## src/rtl/regfile_wb_arbiter.sv

```systemverilog
// Round-robin writeback arbiter in front of a register file: two requesters share one write port.
// Define REGFILE_WB_ARBITER_BYPASS_EN to forward the write stage onto the read data outputs.
module regfile_wb_arbiter #(
    parameter int unsigned REG_WIDTH = 64,
    parameter int unsigned NUM_REGS  = 32
) (
    input  logic                        clk,
    input  logic                        reset,
    input  logic                        req0_valid,
    output logic                        req0_ready,
    input  logic [$clog2(NUM_REGS)-1:0] req0_reg,
    input  logic [REG_WIDTH-1:0]        req0_data,
    input  logic                        req1_valid,
    output logic                        req1_ready,
    input  logic [$clog2(NUM_REGS)-1:0] req1_reg,
    input  logic [REG_WIDTH-1:0]        req1_data,
    output logic                        RegWrite,
    output logic [$clog2(NUM_REGS)-1:0] WriteRegister,
    output logic [REG_WIDTH-1:0]        WriteData,
    input  logic [$clog2(NUM_REGS)-1:0] ReadRegister1,
    input  logic [$clog2(NUM_REGS)-1:0] ReadRegister2,
    input  logic [REG_WIDTH-1:0]        rf_data1,
    input  logic [REG_WIDTH-1:0]        rf_data2,
    output logic [REG_WIDTH-1:0]        ReadData1,
    output logic [REG_WIDTH-1:0]        ReadData2
);

    localparam int unsigned      AW       = $clog2(NUM_REGS);
    localparam logic [AW-1:0]    ZERO_REG = AW'(NUM_REGS - 1);

    logic                 last_grant;  // 1: req1 won the most recent transfer
    logic                 grant0;
    logic                 grant1;
    logic                 xfer;
    logic [AW-1:0]        sel_reg;
    logic [REG_WIDTH-1:0] sel_data;

    // Grant selection; the requester that did not win last has priority under contention
    always_comb begin
        grant0 = 1'b0;
        grant1 = 1'b0;
        if (reset) begin
            if (req0_valid && (!req1_valid || last_grant)) begin
                grant0 = 1'b1;
            end else if (req1_valid) begin
                grant1 = 1'b1;
            end
        end
    end

    assign req0_ready = grant0;
    assign req1_ready = grant1;
    assign xfer       = grant0 | grant1;
    assign sel_reg    = grant1 ? req1_reg  : req0_reg;
    assign sel_data   = grant1 ? req1_data : req0_data;

    // Write stage; writes to the hardwired-zero register are accepted but suppressed
    always_ff @(posedge clk or negedge reset) begin
        if (!reset) begin
            last_grant    <= 1'b1;
            RegWrite      <= 1'b0;
            WriteRegister <= '0;
            WriteData     <= '0;
        end else begin
            RegWrite <= xfer && (sel_reg != ZERO_REG);
            if (xfer) begin
                last_grant    <= grant1;
                WriteRegister <= sel_reg;
                WriteData     <= sel_data;
            end
        end
    end

`ifdef REGFILE_WB_ARBITER_BYPASS_EN
    // Forward the in-flight write to a matching read port
    always_comb begin
        ReadData1 = rf_data1;
        ReadData2 = rf_data2;
        if (RegWrite && (WriteRegister == ReadRegister1) && (ReadRegister1 != ZERO_REG)) begin
            ReadData1 = WriteData;
        end
        if (RegWrite && (WriteRegister == ReadRegister2) && (ReadRegister2 != ZERO_REG)) begin
            ReadData2 = WriteData;
        end
    end
`else
    logic unused_rd_addr;

    assign ReadData1      = rf_data1;
    assign ReadData2      = rf_data2;
    assign unused_rd_addr = ^{ReadRegister1, ReadRegister2};
`endif

endmodule

```

## config.mk

```make
export PLATFORM = asap7
export DESIGN_NAME = regfile_wb_arbiter
export DESIGN_NICKNAME = d
export VERILOG_FILES = /design/src/rtl/regfile_wb_arbiter.sv
export SDC_FILE = /design/constraint.sdc
export NUM_CORES = 1
export LEC_CHECK = 0
export BUFFER_PORTS_ARGS = -buffer_cell BUFx4_ASAP7_75t_R
export CELL_PAD_IN_SITES_DETAIL_PLACEMENT = 1
export CELL_PAD_IN_SITES_GLOBAL_PLACEMENT = 1
export CORE_MARGIN = 2
export CORE_UTILIZATION = 26
export CORNER = BC
export CTS_CLUSTER_DIAMETER = 40
export CTS_CLUSTER_SIZE = 30
export DETAILED_ROUTE_END_ITERATION = 10
export PLACE_DENSITY = 0.89
export SYNTH_ARGS = -nofsm -noshare
export SYNTH_HDL_FRONTEND = slang
export SYNTH_SLANG_ARGS = --single-unit
```

## constraint.sdc

```tcl
# times in ps, capacitances in fF
create_clock -name clk -period 210 [get_ports clk]
set_input_delay 31.5 -clock clk [delete_from_list [all_inputs] [get_ports clk]]
set_output_delay 31.5 -clock clk [all_outputs]
set_load 2 [all_outputs]
```

# --- After elaboration in Yosys (flattened, before gate mapping) ---
# Index checks and enable logic that the tools add are counted.
word_totals:
  ff_bits: 71
  word_cells: 17
  output_inout_bits: 200
  input_bits: 280
op_classes:
  reduce_logical: 4
  bitwise_logic: 1
  eq_ne: 1
  muxes: 7
op_table:
  columns: ["op", "count"]
  rows:
  - ["64-bit two-way mux", 1]
  - ["1-bit two-way mux", 5]
  - ["5-bit two-way mux", 1]
  - ["5-bit inequality test, second input constant", 1]
  - ["1-bit logical AND", 2]
  - ["1-bit logical NOT", 1]
  - ["1-bit logical OR", 1]
  - ["1-bit bitwise OR", 1]

# --- Longest topological paths before layout ---
# Gate-level depths: netlist of the first run.
logic_depth:
  word_depth: 8
  mapped_depth: 7
  mapped_depth_nobuf: 5

# --- Least setup slack after synthesis of the first run ---
# Ideal clock, no wire load.
synth_timing:
  path_kind: "reg2out"
  start: "register last_grant"
  end: "output req0_ready"
  stages_incl_launch_ff: 6
  setup_slack_ps: 42.4
  n_path_buf: 3
  t_arrival_ps: 136.1
  t_required_ps: 178.5
  path_cell_list: "DFFASRHQNx1 > BUFx6f > OAI21x1 > AND2x2 > BUFx6f > BUFx4f"
synth_between:
  elab_chain_cells: 4
synth_lines:
  columns: ["item", "line", "source"]
  rows:
  - ["start, declared", "31", "logic last_grant;"]
  - ["start signal, assigned", "67", "last_grant <= grant1;"]
  - ["1-bit logical OR", "43", "if (req0_valid && (!req1_valid || last_grant)) begin"]
  - ["1-bit logical AND", "43", null]
  - ["1-bit two-way mux", "43", null]
  - ["1-bit two-way mux", "42", "if (reset) begin"]
  - ["end, declared", "10", "output logic req0_ready,"]
# Every way passes these cells.

# --- Final worst setup path of the first run ---
layout_timing:
  start: "register last_grant"
  end: "output req1_ready"
layout_between:
  elab_chain_cells: 4
layout_lines:
  columns: ["item", "line", "source"]
  rows:
  - ["1-bit logical OR", "43", null]
  - ["1-bit logical AND", "43", null]
  - ["1-bit two-way mux", "43", null]
  - ["1-bit two-way mux", "42", null]
  - ["end, declared", "14", "output logic req1_ready,"]
# Every way passes these cells.

==> results of run 1 <==
-- worst reg2reg max path, stage delays in order, from the launching register on --
cell         delay, ps
DFFASRHQNx1         47
OAI21x1             21
AND2x2              27
BUFx6f              21
AO221x1             50
-- final cells by class --
cell class | instances | area (sq um) | area share, %
Clock buffer | 12 | 1.46 | 1.77
Clock inverter | 2 | 0.175 | 0.212
Inverter | 72 | 3.18 | 3.85
Multi-Input combinational cell | 159 | 17.8 | 21.5
Sequential cell | 71 | 26.9 | 32.6
Tap cell | 110 | 3.21 | 3.88
Tie cell | 71 | 3.11 | 3.76
Timing Repair Buffer | 271 | 26.7 | 32.4
-- metrics by stage --
stage | area (sq um) | hold WS [ps] | util [%] | setup WS, ps
6_report | 82.6 | 3.12 | 36.9 | 8.08
3_5_place_dp | 77.3 | 48.5 | 34.5 | 25.2
3_3_place_gp | 77.3 | 48.2 | 34.5 | 27.9
2_1_floorplan | 62.8 | 5.71 | - | 42.4
4_1_cts | 80.7 | 0.00665 | 36.1 | 0.434
5_1_grt | 82.6 | 0.0341 | 36.9 | 2.02
-- per-layer routing --
metal	global-route usage, %	share of wire (%)	vias to the layer above
M5	3.79	10	100
M4	4.57	15	248
M2	11.6	32	2452
M7	0	0.050	-
M3	9.89	38	417
M1	-	-	1694
M6	2.36	3.7	8
-- cells in the mapped netlist --
library cell / n / area, sq um
OA211x2: 6 / 0.700
OAI21x1: 3 / 0.350
AO21x1: 28 / 2.45
DFFASRHQNx1: 71 / 26.9
AO221x1: 42 / 6.12
AND2x4: 1 / 0.146
BUFx3: 2 / 0.175
AO22x1: 22 / 2.89
INVx2: 2 / 0.117
NAND2x1: 5 / 0.437
OA21x2: 6 / 0.612
BUFx2: 138 / 10.1
BUFx6f: 10 / 1.46
TIEHIx1: 1 / 0.0437
AND2x2: 43 / 3.76
INVx1: 70 / 3.06
BUFx4f: 1 / 0.117
AND4x1: 2 / 0.204
AOI21x1: 1 / 0.117
-- kinds of logic (layout without fill, tap and decap cells) --
logic type	after synthesis	after routing	share of synthesized area (%)
simple gates	51	51	7.62
flops	71	71	45.1
other cells	1	71	0.0732
buf+inv	223	357	25.1
compound gates	108	108	22.2
-- power groups by stage --
stage	sequential (W)	combinational, W	clock (W)
global route	0.000554	0.000578	0.000385
floorplan	0.000559	0.000339	0
global placement	0.000561	0.000527	0
finish	0.000551	0.000551	0.000362
detailed placement	0.000563	0.000532	0
CTS	0.000551	0.000544	0.000372
-- sequential cells by signal, indices dropped and copies added, names as in the netlist --
| signal | flops |
|---|---|
| WriteData | 64 |
| last_grant | 1 |
| WriteRegister | 5 |
| RegWrite | 1 |
-- timing repair --
action	4_1_cts	5_1_grt
hold endpoints to repair	23	21
hold buffers	23	21
pin swaps	1	1
resized for setup	0	3
setup buffers	1	3
setup endpoints to repair	1	1
-- worst max-delay path by stage --
stage / endpoint / slack (ps) / cells past startpoint
after floorplan: req0_ready / 42 / 5
after global placement: WriteData[15] / 28 / 6
after detailed placement: WriteData[15] / 25 / 6
after CTS: req1_ready / 0.4 / 4
after global routing: req1_ready / 2 / 4
final: req1_ready / 8 / 4
==> impl_metrics.env, run 1 <==
export IMPL_synthCells=454
export IMPL_grt_pass1_wl_um=2810
export IMPL_arrival_ps=170
export IMPL_drive_above_1_share_pct=52.1
export IMPL_dieArea_sq_um=367
export IMPL_powerDensity_nw_per_um2=17700
export IMPL_rows=55
export IMPL_die_x_um=19.2
export IMPL_clock_skew_ps=3.90
export IMPL_worst_path_buf_inv=3
export IMPL_diodes=0
export IMPL_p_leak_nw=40.3
export IMPL_vias=4919
export IMPL_m4_wirelength_um=306
export IMPL_dp_cells=706
export IMPL_swShare_pct=29.9
export IMPL_setup_viol=0
export IMPL_status="finished clean"
export IMPL_peakVddDrop_v=0.00394
export IMPL_holdPathStages=2
export IMPL_path_clk_slew_ps=19
export IMPL_ys_seq_elements=71
export IMPL_max_freq_mhz=4950
export IMPL_tightestPinTransition_ps=117
export IMPL_wl_per_cell_um=2.59
export IMPL_crit_chain="OAI21x1 -> INVx2 -> BUFx10 -> BUFx6f"
export IMPL_startpoint="last_grant"
export IMPL_wl_m2_um=641
export IMPL_seq_area_frac_synth_pct=45.1
export IMPL_min_from="req0_data[45]"
export IMPL_drc=0
export IMPL_area_growth_pct=38.2
export IMPL_cts_max_level=3
export IMPL_hold_class="input pin to flip-flop"
export IMPL_combPwrFrac_pct=37.6
export IMPL_max_stage_delay_ps=47
export IMPL_dr_first_iter_drc_count=163
export IMPL_wl_um=1990
export IMPL_finalWeightedCongestion=0.544
export IMPL_cp_slowest_cell="DFFASRHQNx1"
export IMPL_dp_hpwl_um=1540
export IMPL_slew_headroom_pct=63.3
export IMPL_final_max_slew_viol_count=0
export IMPL_cts_tree="done"
export IMPL_cts_buffers=9
export IMPL_grt_start_max_net_pins=72
export IMPL_worstSkewPairLatency_ps=48
export IMPL_p_switching_w=0.000437
export IMPL_fin_tns_setup_ps=0
export IMPL_cts_buffer_depth=2
export IMPL_grt_ovfl_total=0
export IMPL_cp_start_kind="flip-flop"
export IMPL_reg2reg_slack_ps=30
export IMPL_report_final_hold_viol_count=0
export IMPL_crit_path_max_fanout=35
export IMPL_syn_cell_area_sq_um=59.7
export IMPL_nets=935
export IMPL_core_area_sq_um=224
export IMPL_ys_types=19
export IMPL_layout_common_cells="BUFx4, DFFASRHQNx1, TIEHIx1"
export IMPL_pin_count=480
export IMPL_rsz0062_at_grt="no"
export IMPL_r2r_cells=4
export IMPL_crit_family="buffers and inverters"
export IMPL_period_share_pct=96.2
export IMPL_crit_required_ps=179
export IMPL_clockPowerShare_pct=24.7
export IMPL_clockRootBuffer="BUFx4"
export IMPL_whs_endpoint="WriteData[45]"
export IMPL_vias_per_cell=6.40
export IMPL_mostFrequentLayoutCell="BUFx4"
export IMPL_worstSetupPathType="flip-flop to primary output"
export IMPL_r2r_start="last_grant"
export IMPL_internal_power_w=0.00103
export IMPL_antenna_left=0
export IMPL_maxCapViolations=0
export IMPL_first_pass_iters=6
export IMPL_p_seq_share_pct=37.6
export IMPL_grt_pass1_vias=4709
export IMPL_die_height_um=19.2
export IMPL_wl_m3_um=763
export IMPL_final_cells=768
export IMPL_grt_usage_pct=6.22
export IMPL_cts_sinks=71
export IMPL_power_w=0.00146
export IMPL_worst_r2r_endpoint="WriteData[22]"
export IMPL_io_buffers=213
export IMPL_ys_warn_count=1
export IMPL_start_util_pct=26.7
export IMPL_synth_avg_cell_area_sq_um=0.132
export IMPL_final_fill_count=1324
export IMPL_min_period_ps=202
export IMPL_worstSetupEndpointType="primary output"
No activity file was read; power rests on OpenSTA's default activity.
==> run 2: changes to the inputs <==
Settings changed: REMOVE_ABC_BUFFERS from default to 1.
==> run 2 against run 1 <==
Final area stayed put. Die area stayed put. Register-to-register slack better by 16 ps. Setup slack better by 4.4 ps. Routed wire length is 120% higher. First-iteration DRC count is 8.0% lower.
==> impl_metrics.env, run 2 (synthesis results as in run 1) <==
export IMPL_status="finished clean"
export IMPL_grt_pass1_vias=4632
export IMPL_core_area_sq_um=224
export IMPL_layout_common_cells="BUFx4, DFFASRHQNx1, TIEHIx1"
export IMPL_seq_area_sq_um=26.9
export IMPL_dp_cells=710
export IMPL_final_max_slew_viol_count=0
export IMPL_swShare_pct=29.7
export IMPL_vias_per_cell=6.68
export IMPL_final_cells=770
export IMPL_worstSetupEndpointType="primary output"
export IMPL_rows=55
export IMPL_vias=5142
export IMPL_p_seq_share_pct=37.3
export IMPL_first_pass_iters=4
export IMPL_wl_per_cell_um=5.74
export IMPL_cts_buffer_depth=2
export IMPL_diodes=0
export IMPL_start_util_pct=26.7
export IMPL_dr_first_iter_drc_count=150
export IMPL_cp_start_kind="flip-flop"
export IMPL_grt_ovfl_total=0
export IMPL_rsz0062_at_grt="no"
export IMPL_clock_skew_ps=2.76
export IMPL_drc=0
export IMPL_largest_registers="WriteData: 64 flops, WriteRegister: 5 flops"
export IMPL_top_register="WriteData"
export IMPL_die_x_um=19.2
export IMPL_dieArea_sq_um=367
export IMPL_combPwrFrac_pct=37.6
export IMPL_crit_required_ps=179
export IMPL_power_w=0.00148
export IMPL_max_freq_mhz=5060
export IMPL_peakVddDrop_v=0.00320
export IMPL_setup_viol=0
export IMPL_die_height_um=19.2
export IMPL_internal_power_w=0.00104
export IMPL_fin_tns_setup_ps=0
export IMPL_nets=937
export IMPL_tightestPinTransition_ps=102
export IMPL_cts_max_level=3
export IMPL_holdWs_ps=3.00
export IMPL_clockRootBuffer="BUFx4"
export IMPL_powerDensity_nw_per_um2=17900
export IMPL_crit_path_max_fanout=13
export IMPL_mostFrequentLayoutCell="BUFx4"
export IMPL_dp_hpwl_um=3960
export IMPL_largest_register_ffs=64
export IMPL_report_final_hold_viol_count=0
export IMPL_worstSetupPathType="flip-flop to primary output"
export IMPL_pin_count=480
export IMPL_path_clk_slew_ps=17
export IMPL_fin_util_pct=36.9
export IMPL_cts_buffers=9
export IMPL_cp_slowest_cell="DFFASRHQNx1"
export IMPL_period_share_pct=94.0
export IMPL_grt_pass1_wl_um=5210
export IMPL_crit_chain="OAI21x1 -> INVx3 -> BUFx4"
export IMPL_p_leak_nw=40.0
export IMPL_hold_class="input pin to flip-flop"
export IMPL_io_buffers=213
export IMPL_wl_um=4420
export IMPL_cts_sinks=71
export IMPL_p_switching_w=0.000439
export IMPL_min_period_ps=197
export IMPL_arrival_ps=166
export IMPL_area_growth_pct=38.2
export IMPL_multiInputGateArea_sq_um=17.8
export IMPL_cts_tree="done"
export IMPL_drive_above_1_share_pct=52.3
export IMPL_final_fill_count=1349
export IMPL_grt_start_max_net_pins=60
export IMPL_slew_headroom_pct=68.1
export IMPL_finalWeightedCongestion=0.647
export IMPL_r2r_cells=4
export IMPL_grt_usage_pct=13.7
export IMPL_maxCapViolations=0
export IMPL_antenna_left=0
export IMPL_clockPowerShare_pct=25.1
export IMPL_holdPathStages=2
export IMPL_worstSkewPairLatency_ps=48
export IMPL_max_stage_delay_ps=47
-- run 2: changes by cell type in the layout (fill, tap and decap cells not counted) --
cell    change
BUFx2       +2
INVx2       -1
INVx4       -2
INVx3       +1
BUFx10      -1
BUFx3       +2
BUFx4       +1
BUFx6f      -2
BUFx12      -2
BUFx8       +4
-- run 2: per-stage QoR --
| step | setup WS, ps | area, sq um |
|---|---|---|
| global placement | 23.9 | 77.5 |
| global route | 4.01 | 82.6 |
| CTS | 6.38 | 80.2 |
| detailed placement | 21.7 | 77.5 |
| floorplan | -2.46 | 51.0 |
| finish | 12.5 | 82.6 |
-- run 2: path summary, 6_finish.rpt --
kind	startpoint	end	slack [ps]
worst min register to register	WriteRegister[1]	WriteRegister[1]	49
worst min-delay path	req0_data[34]	WriteData[34]	3
min in group asynchronous	reset	WriteRegister[3]	10
worst max-delay path	last_grant	req1_ready	13
worst max register to register	last_grant	WriteData[6]	45
max in group asynchronous	reset	WriteData[5]	157
-- run 2: critical path: cells and delay by family, from the launching register on --
kind | cells | cell delay, ps
AOI/OAI and AO/OA | 1 | 20
buffers and inverters | 2 | 45
DFF | 1 | 47
-- run 2: layer usage --
| layer | global-route usage [%] | wire length [um] |
|---|---|---|
| M2 | 10.8 | 624 |
| M3 | 10.5 | 866 |
| M4 | 26.2 | 1500 |
| M5 | 25.1 | 1340 |
| M6 | 2.33 | 82 |
| M7 | 0.325 | 12 |
-- run 2: final cells by class --
cell class                 instances  area share [%]
tie                               71            3.76
tap                              110            3.88
clock buffer                      14            2.05
inverter                          72            3.87
timing repair buffer             273            32.3
sequential                        71            32.6
multi-input combinational        159            21.5
-- run 2: timing repair --
| item | 4_1_cts | 5_1_grt |
|---|---|---|
| setup buffers | 0 | 0 |
| hold buffers | 14 | 32 |
| gates resized for setup | 0 | 1 |
| hold endpoints to repair | 24 | 32 |
| setup endpoints to repair | 0 | 1 |
-- run 2: power groups by stage --
stage | Clock, W | Sequential (W) | Combinational (W)
2_1_floorplan | 0 | 0.000560 | 0.000240
3_3_place_gp | 0 | 0.000561 | 0.000531
3_5_place_dp | 0 | 0.000562 | 0.000537
4_1_cts | 0.000373 | 0.000552 | 0.000544
5_1_grt | 0.000387 | 0.000555 | 0.000581
6_report | 0.000371 | 0.000551 | 0.000557
